<file path="config.mk">
export PLATFORM = ihp-sg13g2
export DESIGN_NAME = spi_mem_master
export DESIGN_NICKNAME = d
export VERILOG_FILES = /design/src/rtl/spi_mem_master_pkg.sv /design/src/rtl/spi_mem_master_sclk_timer.sv /design/src/rtl/spi_mem_master.sv
export SDC_FILE = /design/constraint.sdc
export NUM_CORES = 1
export LEC_CHECK = 0
export ABC_AREA = 1
export BUFFER_PORTS_ARGS = -buffer_cell sg13g2_buf_4
export CAP_MARGIN = 20
export CORE_MARGIN = 24
export CORE_UTILIZATION = 57
export DETAILED_ROUTE_END_ITERATION = 10
export PLACE_DENSITY = 0.79
export SYNTH_ARGS = -nofsm -noshare
export SYNTH_HDL_FRONTEND = slang
export SYNTH_HIERARCHICAL = 1
export SYNTH_SLANG_ARGS = --single-unit
</file>
<file path="constraint.sdc">
create_clock -name clk -period 2.4 [get_ports clk]
set_clock_uncertainty 0.15 [all_clocks]
set_input_delay 0.48 -clock clk [delete_from_list [all_inputs] [get_ports clk]]
set_output_delay 0.48 -clock clk [all_outputs]
set_load 0.005 [all_outputs]
</file>
<file path="src/rtl/spi_mem_master_pkg.sv">
// Shared definitions for the SPI memory master: frame sizes, command bit
// polarity and FSM state encoding.
package spi_mem_master_pkg;

  localparam logic SPI_RW_READ  = 1'b1;
  localparam int   SPI_WR_BITS  = 16;
  localparam int   SPI_RD_BITS  = 17;
  localparam int   SPI_LAG_BITS = 1;
  localparam int   BYTE_BITS    = 8;

  typedef enum logic [2:0] {
    ST_IDLE  = 3'd0,
    ST_SETUP = 3'd1,
    ST_LOW   = 3'd2,
    ST_HIGH  = 3'd3,
    ST_GAP   = 3'd4
  } state_t;

  function automatic int max3(input int a, input int b, input int c);
    int m;
    m = (a > b) ? a : b;
    return (m > c) ? m : c;
  endfunction

endpackage

</file>
<file path="src/rtl/spi_mem_master_sclk_timer.sv">
// Loadable down-counter shared by every timed FSM state; 'expire' marks the
// last cycle of the loaded interval.
module spi_mem_master_sclk_timer #(
  parameter int CNT_W = 6
) (
  input  logic             clk,
  input  logic             reset,
  input  logic             load,
  input  logic [CNT_W-1:0] load_val,
  input  logic             run,
  output logic             expire
);

  logic [CNT_W-1:0] cnt;

  always_ff @(posedge clk) begin
    if (reset)
      cnt <= '0;
    else if (load)
      cnt <= load_val;
    else if (cnt != '0)
      cnt <= cnt - 1'b1;
  end

  // Loaded with N-1 on state entry, so the state lasts exactly N cycles.
  assign expire = run && (cnt == '0);

endmodule

</file>
<file path="src/rtl/spi_mem_master.sv">
// Host-side SPI master issuing single-byte read/write frames to the spiMemory
// slave; one request at a time over a valid/ready handshake.
module spi_mem_master
  import spi_mem_master_pkg::*;
#(
  parameter int HALF     = 50,
  parameter int CS_SETUP = 50,
  parameter int CS_GAP   = 50
) (
  input  logic       clk,
  input  logic       reset,
  input  logic       req_valid,
  output logic       req_ready,
  input  logic       req_write,
  input  logic [6:0] req_addr,
  input  logic [7:0] req_wdata,
  output logic       rsp_valid,
  output logic [7:0] rsp_rdata,
  output logic       busy,
  output logic       sclk_pin,
  output logic       cs_pin,
  output logic       mosi_pin,
  input  logic       miso_pin
);

  localparam int CNT_W = $clog2(max3(HALF, CS_SETUP, CS_GAP) + 1);
  localparam logic [CNT_W-1:0] HALF_LD  = CNT_W'(HALF - 1);
  localparam logic [CNT_W-1:0] SETUP_LD = CNT_W'(CS_SETUP - 1);
  localparam logic [CNT_W-1:0] GAP_LD   = CNT_W'(CS_GAP - 1);
  // Remaining-bit count at the HIGH phase that completes the command byte of a write.
  localparam logic [4:0] WDATA_AT = 5'(SPI_WR_BITS - BYTE_BITS + 1);

  state_t           state, state_next;
  logic             accept, expire, tmr_load, last_bit, bit_done;
  logic [CNT_W-1:0] tmr_val;
  logic [4:0]       bit_cnt;
  logic [7:0]       shift_out, shift_in, wdata_q;
  logic             write_q;

  spi_mem_master_sclk_timer #(.CNT_W(CNT_W)) u_timer (
    .clk      (clk),
    .reset    (reset),
    .load     (tmr_load),
    .load_val (tmr_val),
    .run      (state != ST_IDLE),
    .expire   (expire)
  );

  assign accept   = req_valid && req_ready;
  assign last_bit = (bit_cnt == 5'd1);
  assign bit_done = (state == ST_HIGH) && expire;

  always_ff @(posedge clk) begin
    if (reset)
      state <= ST_IDLE;
    else
      state <= state_next;
  end

  always_comb begin
    state_next = state;
    case (state)
      ST_IDLE:  if (accept) state_next = ST_SETUP;
      ST_SETUP: if (expire) state_next = ST_LOW;
      ST_LOW:   if (expire) state_next = ST_HIGH;
      ST_HIGH:  if (expire) state_next = last_bit ? ST_GAP : ST_LOW;
      ST_GAP:   if (expire) state_next = ST_IDLE;
      default:  state_next = ST_IDLE;
    endcase
  end

  always_comb begin
    req_ready = (state == ST_IDLE) && !reset;
    busy      = (state != ST_IDLE);
    sclk_pin  = (state != ST_LOW);
    cs_pin    = (state == ST_IDLE) || (state == ST_GAP);
    mosi_pin  = ((state == ST_LOW) || (state == ST_HIGH)) ? shift_out[7] : 1'b0;
    tmr_load  = (state_next != state);
    case (state_next)
      ST_SETUP:        tmr_val = SETUP_LD;
      ST_LOW, ST_HIGH: tmr_val = HALF_LD;
      ST_GAP:          tmr_val = GAP_LD;
      default:         tmr_val = '0;
    endcase
  end

  always_ff @(posedge clk) begin
    if (reset) begin
      bit_cnt   <= '0;
      rsp_valid <= 1'b0;
      rsp_rdata <= '0;
    end else begin
      rsp_valid <= 1'b0;
      if (accept)
        bit_cnt <= req_write ? 5'(SPI_WR_BITS) : 5'(SPI_RD_BITS);
      else if (bit_done)
        bit_cnt <= bit_cnt - 1'b1;
      // The final sample goes straight to the response so it lands in the first GAP cycle.
      if (bit_done && last_bit && !write_q) begin
        rsp_valid <= 1'b1;
        rsp_rdata <= {shift_in[6:0], miso_pin};
      end
    end
  end

  always_ff @(posedge clk) begin
    if (accept) begin
      write_q   <= req_write;
      wdata_q   <= req_wdata;
      shift_out <= {req_addr, req_write ? ~SPI_RW_READ : SPI_RW_READ};
    end else if (bit_done) begin
      shift_in <= {shift_in[6:0], miso_pin};
      if (write_q && (bit_cnt == WDATA_AT))
        shift_out <= wdata_q;
      else
        shift_out <= {shift_out[6:0], 1'b0};
    end
  end

endmodule

</file>
==> impl_metrics.yaml, run 1 <==
status:
  status: "finished clean"
synthesis:
  synthSimpleGateAreaFrac_pct: 26.7
  synth_comb_area_leader: "simple AND/OR/NAND/NOR gates"
  yosysSeqAreaShare_pct: 54.0
  synthMuxAreaShare_pct: 3.83
  avgSynthCellArea_sq_um: 15.3
  yosys_warnings: 4
  synth-xor-area-share_pct: 1.02
  syn_inst: 279
  synth.distinct_cells: 27
  syn_area_sq_um: 4260
  synth-seq-cells: 47
  synth-compound-area-share_pct: 7.70
run:
  drv_cap: 0
grt:
  antenna_found_initial: 0
  gr-total-overflow: 0
  grt_usage_pct: 5.85
  grt_pass1_wl_mm: 11.8
  grt_max_degree: 9
  grt_pass1_vias: 2001
finish:
  layout_common_cells: "dfrbpq_1 (47), tiehi (47), nand2_1 (43)"
  final_layout_size_suffix_gt1_share_pct: 15.2
  n_antenna_cell: 0
  fillers: 358
  syn_to_final_growth_pct: 23.3
  fin_nets: 396
power_and_ir_drop:
  worst_ir_drop_vdd_v: 0.00229
  combPwrFrac_pct: 15.0
  power.switching_w: 0.000347
  p_int_w: 0.00143
  power_density_nw_per_um2: 337
  p_clk_share_pct: 17.1
  swShare_pct: 19.6
  pwr-share-seq_pct: 67.9
  p_leak_nw: 145
critical_path:
  r2r-end: "rsp_rdata[7]$_SDFFE_PP0P_"
  endpoint_kind: "register"
  r2r-start: "u_timer/cnt[0]$_SDFFE_PP0P_"
  cp_max_fo: 8
  cp-endpoint: "rsp_rdata[7]$_SDFFE_PP0P_"
  reg2reg_depth: 13
  critPathKind: "reg -> reg"
  reg2reg_slack_ns: 0.33
  crit_path_start: "u_timer/cnt[0]$_SDFFE_PP0P_"
  crit_path_start_kind: "register"
  cp_data_required_time_ns: 2.36
  crit_arrival_ns: 2.03
route:
  wire_per_inst_um: 19.2
  route.vias.total: 1920
  viasPerCell: 5.12
  initialDrtViolationCount: 124
  drtAntennaViolNets: 0
  dr.pass1.iters: 4
  drc_errors: 0
  drt-total-wl_mm: 7.20
place:
  routabilityCongestion: 0.525
  port_buffers: 33
  dp_hpwl_mm: 5.67
  pre_cts_slack_ns: 0.379
floorplanning:
  core-area_sq_um: 7190
  die-area_sq_um: 18100
  row_count: 22
  io_pins: 34
  dieHeight_um: 134
  nWellTaps: 0
  dieWidth_um: 134
  start_util_pct: 59.3
timing:
  setup_viol: 0
  rsz0062_at_grt: "false"
  hold_violations: 0
  min_period_ns: 2.07
  worst_pin_slew_ns: 0.357
  worst_slack_ns: 0.329
  setup_tns_ns: 0
  relSlewSlack_pct: 85.8
  drv_slew: 0
  drv_fanout: 0
  fmax_ghz: 0.483
  period_share_pct: 86.3
worst_hold_path:
  hold_class: "reg -> reg"
cts:
  clock_latency_ns: 0.23
  clk_pin_slew_ns: 0.05
  htreeDepth: 3
  cts_tree: "done"
  post-cts-setup-buffer-count: 0
  clock_path_buffers: 2
  cts_root_buffer: "buf_4"
  numCtsBuffers: 9
  ctsResizeCount: 0
  clkSinkCount: 47
  postCtsHoldBufs: 0
[power groups by stage]
| stage | sequential [W] | clock (W) | combinational [W] |
|---|---|---|---|
| floorplan | 0.00121 | 0 | 0.000198 |
| global placement | 0.00122 | 0 | 0.000255 |
| detailed placement | 0.00122 | 0 | 0.000261 |
| CTS | 0.00120 | 0.000314 | 0.000264 |
| global route | 0.00121 | 0.000344 | 0.000304 |
| finish | 0.00120 | 0.000303 | 0.000265 |
[per-layer routing]
metal	GRT usage, %	vias to the layer above	wire, um
Metal1	-	1064	-
Metal2	15.2	811	3860
Metal3	8.87	45	3130
Metal4	0	0	215
Metal5	0	-	0
[Yosys cell counts, drive strengths merged]
| cell | number | area [sq um] |
|---|---|---|
| inv | 38 | 216 |
| a21oi | 23 | 209 |
| and2 | 1 | 9.07 |
| dfrbpq | 47 | 2300 |
| nor2b | 5 | 45.4 |
| nand2 | 48 | 367 |
| mux2 | 9 | 163 |
| buf | 6 | 49.0 |
| a22oi | 1 | 10.8 |
| xor2 | 1 | 14.5 |
| nor3 | 9 | 88.9 |
| xnor2 | 2 | 29.0 |
| nor4 | 1 | 21.8 |
| nand2b | 6 | 59.9 |
| o21ai | 12 | 109 |
| tiehi | 2 | 14.5 |
| nor2 | 45 | 341 |
| tielo | 1 | 7.26 |
| nand3 | 19 | 172 |
| nand4 | 3 | 32.7 |
[final cells by class]
class                           instances  area [sq um]  area share [%]
Clock buffer                            9           131            2.49
Multi-Input combinational cell        185          1670            31.8
Inverter                               38           216            4.11
Timing Repair Buffer                   45           566            10.8
Clock inverter                          1          5.44           0.104
Sequential cell                        47          2300            43.8
Tie cell                               50           363            6.90
[critical path, stage by stage (launching register included)]
cell and delay (ns):
dfrbpq_1 0.21, nor2_2 0.11, nand3_1 0.16, nor2_2 0.09
nand2_1 0.09, nor2b_1 0.12, nand2_2 0.09, inv_1 0.07
nand2_2 0.06, buf_1 0.17, nor2_1 0.08, nand3_1 0.31
o21ai_1 0.19, nor2_1 0.07
[worst min path at each step]
stage,startpoint,to,slack (ns),cells past startpoint
finish,wdata_q[5]$_DFFE_PP_,wdata_q[5]$_DFFE_PP_,0.15,2
global placement,wdata_q[5]$_DFFE_PP_,wdata_q[5]$_DFFE_PP_,0.13,2
global route,wdata_q[6]$_DFFE_PP_,wdata_q[6]$_DFFE_PP_,0.18,2
detailed placement,wdata_q[5]$_DFFE_PP_,wdata_q[5]$_DFFE_PP_,0.14,2
floorplan,shift_out[0]$_DFFE_PP_,shift_out[0]$_DFFE_PP_,0.12,2
CTS,wdata_q[5]$_DFFE_PP_,wdata_q[5]$_DFFE_PP_,0.15,2
[stage by stage]
step	util [%]	hold slack, ns	instances	cell area (sq um)	total power [W]
after floorplan	-	0.119	326	4600	0.00141
after global placement	71.3	0.130	365	5120	0.00147
after detailed placement	71.3	0.137	365	5120	0.00148
after CTS	73.2	0.150	375	5260	0.00178
after global routing	73.2	0.176	375	5260	0.00186
final	73.2	0.146	375	5260	0.00177
[registers in the layout, indices dropped and copies added, names as in the netlist]
name,cells
u_timer/cnt,6
bit_cnt,5
state,3
shift_out,8
wdata_q,8
write_q,1
rsp_rdata,8
rsp_valid,1
shift_in,7
[logic make-up (layout without fill, tap and decap cells)]
family / after synthesis / after routing
AO/OA/AOI/OAI: 36 / 36
XOR/XNOR: 3 / 3
buffers and inverters: 44 / 93
flip-flops: 47 / 47
multiplexers: 9 / 9
other: 3 / 50
AND/OR/NAND/NOR: 137 / 137
(Power assumes the default switching activity.)
==> run 2: changes to the inputs <==
--- a/config.mk
+++ b/config.mk
@@ -11,7 +11,8 @@
 export CORE_MARGIN = 24
 export CORE_UTILIZATION = 57
 export DETAILED_ROUTE_END_ITERATION = 10
-export PLACE_DENSITY = 0.79
+export HOLD_SLACK_MARGIN = 0.05
+export PLACE_DENSITY = 0.81
 export SYNTH_ARGS = -nofsm -noshare
 export SYNTH_HDL_FRONTEND = slang
 export SYNTH_HIERARCHICAL = 1
==> run 2 against run 1 <==
Count of clock-buffer cells in the layout stayed put. Register-to-register slack lost 0.05 ns. Largest power group unchanged. Critical path type unchanged. Die area is the same. Largest cell class unchanged. Utilization decreased by 0.10 points. Global-route usage about the same. Via count is 0.57% lower. Critical path depth is 3 higher. Setup slack worse by 0.048 ns. Total power is essentially flat. Critical endpoint is now u_timer/cnt[4]$_SDFFE_PP0P_.
==> impl_metrics.yaml, run 2 (synthesized netlist as in run 1, its figures left out) <==
critical_path:
  critPathKind: "reg -> reg"
  reg2reg_depth: 16
  max_stage_delay_ns: 0.21
  r2r-start: "u_timer/cnt[0]$_SDFFE_PP0P_"
  cp_data_required_time_ns: 2.36
  critical_path_buf_inv_count: 3
  slowest_stage: "dfrbpq_1"
  worst-path-stages: 16
  r2r-end: "u_timer/cnt[4]$_SDFFE_PP0P_"
  reg2reg_slack_ns: 0.28
  endpoint_kind: "register"
  path_cells: "nor2_2 -> nand3_1 -> nor2_2 -> nand2_1 -> nor2b_1 -> nand2_2 -> inv_1 -> nand2_2 -> nor3_1 -> a21oi_1 -> nand2_1 -> buf_1 -> inv_1 -> nand3_1 -> nand2b_2 -> nor2_1"
  cp_max_fo: 7
  crit_path_start_kind: "register"
  path_delay_family: "simple AND/OR/NAND/NOR gates"
  crit_arrival_ns: 2.08
worst_hold_path:
  hold_path_end: "wdata_q[3]$_DFFE_PP_"
  hold_class: "reg -> reg"
  hold_path_depth: 2
  min_from: "wdata_q[3]$_DFFE_PP_"
route:
  wire_per_inst_um: 19.1
  initialDrtViolationCount: 120
  viasPerCell: 5.10
  dr.pass1.iters: 4
  drt-total-wl_mm: 7.13
  drtAntennaViolNets: 0
  route.vias.total: 1909
  drc_errors: 0
power_and_ir_drop:
  p_leak_nw: 146
  total_power_w: 0.00177
  worst_ir_drop_vdd_v: 0.00349
  power_density_nw_per_um2: 338
floorplanning:
  start_util_pct: 59.3
  nWellTaps: 0
  die-area_sq_um: 18100
  dieHeight_um: 134
  dieWidth_um: 134
  io_pins: 34
  row_count: 22
  core-area_sq_um: 7190
timing:
  hold_violations: 0
  hold_ws_ns: 0.148
  period_share_pct: 88.3
  drv_slew: 0
  min_period_ns: 2.12
  relSlewSlack_pct: 85.8
  worst_pin_slew_ns: 0.355
  setup_tns_ns: 0
  drv_fanout: 0
  fmax_ghz: 0.472
  rsz0062_at_grt: "false"
  setup_viol: 0
finish:
  fin_nets: 395
  layout_common_cells: "dfrbpq_1 (47), tiehi (47), nand2_1 (43)"
  n_antenna_cell: 0
  final_layout_size_suffix_gt1_share_pct: 15.2
  stdcell_area_sq_um: 5250
  reg_top3: "rsp_rdata (8), shift_out (8), wdata_q (8)"
  syn_to_final_growth_pct: 23.2
  instances_no_fill: 374
grt:
  antenna_found_initial: 0
  busiest_layer: "Metal2"
  grt_usage_pct: 5.81
  grt_max_degree: 9
  use_metal4_pct: 0.0259
  gr-total-overflow: 0
  use_metal3_pct: 8.92
  grt_pass1_vias: 1938
  use_metal2_pct: 15.0
  grt_pass1_wl_mm: 11.7
cts:
  clock_latency_ns: 0.23
  clkSinkCount: 47
  post-cts-setup-buffer-count: 0
  htreeDepth: 3
  ctsResizeCount: 0
  cts_tree: "done"
  numCtsBuffers: 9
  postCtsHoldBufs: 0
  cts_root_buffer: "buf_4"
  clk_pin_slew_ns: 0.05
  clock_path_buffers: 2
place:
  dpl-instance-area_sq_um: 5110
  dp_hpwl_mm: 5.64
  routabilityCongestion: 0.510
  port_buffers: 33
  dp.cells: 364
run:
  drv_cap: 0
status:
  status: "finished clean"
==> run 2: worst max-delay path by stage <==
stage                                startpoint                           to
global route        u_timer/cnt[0]$_SDFFE_PP0P_  u_timer/cnt[4]$_SDFFE_PP0P_
CTS                 u_timer/cnt[0]$_SDFFE_PP0P_  u_timer/cnt[4]$_SDFFE_PP0P_
finish              u_timer/cnt[0]$_SDFFE_PP0P_  u_timer/cnt[4]$_SDFFE_PP0P_
global placement    u_timer/cnt[0]$_SDFFE_PP0P_    rsp_rdata[4]$_SDFFE_PP0P_
detailed placement  u_timer/cnt[0]$_SDFFE_PP0P_  u_timer/cnt[4]$_SDFFE_PP0P_
floorplan           u_timer/cnt[0]$_SDFFE_PP0P_  u_timer/cnt[4]$_SDFFE_PP0P_
==> run 2: final cells by class <==
| class | instances | area [sq um] |
|---|---|---|
| Multi-Input combinational cell | 185 | 1670 |
| Sequential cell | 47 | 2300 |
| Inverter | 38 | 216 |
| Clock buffer | 9 | 131 |
| Tie cell | 50 | 363 |
| Timing Repair Buffer | 44 | 559 |
| Clock inverter | 1 | 5.44 |
| Fill cell | 348 | 1940 |
==> run 2: per-stage QoR <==
stage,setup slack [ns],util [%]
2_1_floorplan,0.710,-
3_3_place_gp,0.390,71.2
3_5_place_dp,0.343,71.2
4_1_cts,0.316,73.1
5_1_grt,0.0695,73.1
6_report,0.281,73.1
==> run 2: worst reg2reg max path, delay by kind of cell, from the launching register on <==
| kind | cells | stage delay (ns) |
|---|---|---|
| and+or+nand+nor | 12 | 1.25 |
| AOI/OAI and AO/OA | 1 | 0.07 |
| DFF | 1 | 0.21 |
| buffers and inverters | 3 | 0.30 |
==> run 2: power by group <==
group          internal, W  switching, W
Combinational     0.000114      0.000151
Sequential         0.00117     0.0000324
Clock             0.000139      0.000164
Total              0.00143      0.000347
==> run 2: layer usage <==
metal | vias up | wire length, um
Metal1 | 1066 | -
Metal3 | 24 | 3120
Metal2 | 819 | 3890
Metal5 | - | 0
Metal4 | 0 | 121
==> run 3: changes to the inputs <==
--- a/config.mk
+++ b/config.mk
@@ -8,6 +8,7 @@
 export ABC_AREA = 1
 export BUFFER_PORTS_ARGS = -buffer_cell sg13g2_buf_4
 export CAP_MARGIN = 20
+export CORE_ASPECT_RATIO = 1.5
 export CORE_MARGIN = 24
 export CORE_UTILIZATION = 57
 export DETAILED_ROUTE_END_ITERATION = 10
==> constraint.sdc (replaced) <==
create_clock -name clk -period 2 [get_ports clk]
set_clock_uncertainty 0.15 [all_clocks]
set_input_delay 0.4 -clock clk [delete_from_list [all_inputs] [get_ports clk]]
set_output_delay 0.4 -clock clk [all_outputs]
set_load 0.005 [all_outputs]
==> run 3 against run 2 <==
Total power is 21% higher. Largest power group unchanged. Utilization is 0.59 points higher. Sequential share of layout area is 0.45 points lower.
==> impl_metrics.yaml, run 3 (synthesized netlist as in run 1, its figures left out) <==
floorplanning:
  core-area_sq_um: 7200
  nWellTaps: 0
  dieHeight_um: 154
  io_pins: 34
  start_util_pct: 59.2
  die-area_sq_um: 18300
  row_count: 27
  dieWidth_um: 119
critical_path:
  reg2reg_slack_ns: 0.13
  cp_data_required_time_ns: 1.95
  r2r-start: "u_timer/cnt[0]$_SDFFE_PP0P_"
  cp_max_fo: 6
  r2r-end: "u_timer/cnt[0]$_SDFFE_PP0P_"
  endpoint_kind: "register"
  crit_arrival_ns: 1.82
  reg2reg_depth: 15
  critPathKind: "reg -> reg"
  crit_path_start_kind: "register"
worst_hold_path:
  min_from: "wdata_q[6]$_DFFE_PP_"
  hold_path_end: "wdata_q[6]$_DFFE_PP_"
  hold_class: "reg -> reg"
  hold_path_depth: 2
cts:
  numCtsBuffers: 9
  clock_path_buffers: 2
  htreeDepth: 3
  clkSinkCount: 47
  cts_root_buffer: "buf_4"
  clk_pin_slew_ns: 0.05
  clock_latency_ns: 0.23
  cts_tree: "done"
finish:
  n_antenna_cell: 0
  reg_top3: "rsp_rdata (8), shift_out (8), wdata_q (8)"
  fillers: 342
  syn_to_final_growth_pct: 24.4
  layout_common_cells: "dfrbpq_1 (47), tiehi (47), buf_4 (42)"
  multi_input_area_sq_um: 1680
  fin_nets: 400
  final_layout_size_suffix_gt1_share_pct: 16.9
  register_area_sq_um: 2300
grt:
  grt_pass1_vias: 1935
  gr-total-overflow: 0
  grt_max_degree: 9
  antenna_found_initial: 0
  grt_usage_pct: 5.77
  grt_pass1_wl_mm: 11.7
status:
  status: "finished clean"
place:
  pre_cts_slack_ns: 0.0844
  routabilityCongestion: 0.495
  dp_hpwl_mm: 5.72
  port_buffers: 33
route:
  initialDrtViolationCount: 107
  viasPerCell: 5.07
  route.vias.total: 1922
  wl_metal4_um: 76
  wl_metal2_mm: 4.25
  drc_errors: 0
  wl_metal3_mm: 2.78
  drtAntennaViolNets: 0
  top_layer_used: "Metal4"
  dr.pass1.iters: 4
  drt-total-wl_mm: 7.10
  wire_per_inst_um: 18.7
power_and_ir_drop:
  power_density_nw_per_um2: 404
  worst_ir_drop_vdd_v: 0.00381
  p_leak_nw: 144
timing:
  hold_violations: 0
  drv_fanout: 0
  setup_viol: 0
  drv_slew: 0
  worst_pin_slew_ns: 0.182
  worst_slack_ns: 0.132
  hold_ws_ns: 0.145
  min_period_ns: 1.87
  period_share_pct: 93.4
  relSlewSlack_pct: 92.7
  fmax_ghz: 0.535
run:
  drv_cap: 0
## run 3: critical path: stages (launching register included)
cell and delay (ns):
dfrbpq_1 0.21, nor2_2 0.10, nand3_1 0.16, nor2_2 0.09, nand2_2 0.08, nor2b_2 0.08, inv_1 0.06, a21oi_1 0.10
nand3_1 0.11, nand2_1 0.08, xnor2_1 0.11, nand2_2 0.10, buf_2 0.12, nor2_1 0.06, a21oi_1 0.04, nor3_1 0.10
## run 3: worst max path at each step
| stage | cells after the start | endpoint | startpoint |
|---|---|---|---|
| 6_report | 15 | u_timer/cnt[0]$_SDFFE_PP0P_ | u_timer/cnt[0]$_SDFFE_PP0P_ |
| 5_1_grt | 15 | u_timer/cnt[0]$_SDFFE_PP0P_ | u_timer/cnt[0]$_SDFFE_PP0P_ |
| 4_1_cts | 15 | u_timer/cnt[0]$_SDFFE_PP0P_ | u_timer/cnt[0]$_SDFFE_PP0P_ |
| 3_5_place_dp | 15 | u_timer/cnt[0]$_SDFFE_PP0P_ | u_timer/cnt[0]$_SDFFE_PP0P_ |
| 3_3_place_gp | 15 | u_timer/cnt[5]$_SDFFE_PP0P_ | u_timer/cnt[0]$_SDFFE_PP0P_ |
| 2_1_floorplan | 16 | u_timer/cnt[4]$_SDFFE_PP0P_ | u_timer/cnt[0]$_SDFFE_PP0P_ |
## run 3: per-layer routing
| layer | vias to the layer above | global-route usage (%) |
|---|---|---|
| Metal4 | 0 | 0 |
| Metal2 | 826 | 15.8 |
| Metal3 | 20 | 8.20 |
| Metal1 | 1076 | - |
| Metal5 | - | 0 |
## run 3: area by class of cell
| type | count | area share [%] |
|---|---|---|
| inverters | 38 | 4.07 |
| multi-input cells | 185 | 31.7 |
| clock inverters | 1 | 0.103 |
| flip-flops and latches | 47 | 43.4 |
| repair buffers | 49 | 11.4 |
| clock buffers | 9 | 2.46 |
| tie cells | 50 | 6.84 |
## run 3: power by group
part	total, W	internal, W	switching [W]
logic	0.000330	0.000142	0.000188
registers	0.00144	0.00141	0.0000380
clock network	0.000370	0.000167	0.000203
## run 3: timing repair
action                                  4_1_cts  5_1_grt
endpoints found under the setup margin        0       15
hold buffers                                  0        0
setup buffers                                 0        2
gates resized for setup                       0        6
## run 3: through the flow
step           utilization [%]  cells  TNS [ns]  area (sq um)  total power [W]
6_report                  73.6    379         0          5300          0.00214
5_1_grt                   73.6    379  -0.00423          5300          0.00225
3_3_place_gp              71.3    367         0          5140          0.00177
3_5_place_dp              71.3    367         0          5140          0.00178
4_1_cts                   73.2    377         0          5270          0.00214
2_1_floorplan                -    326         0          4600          0.00169
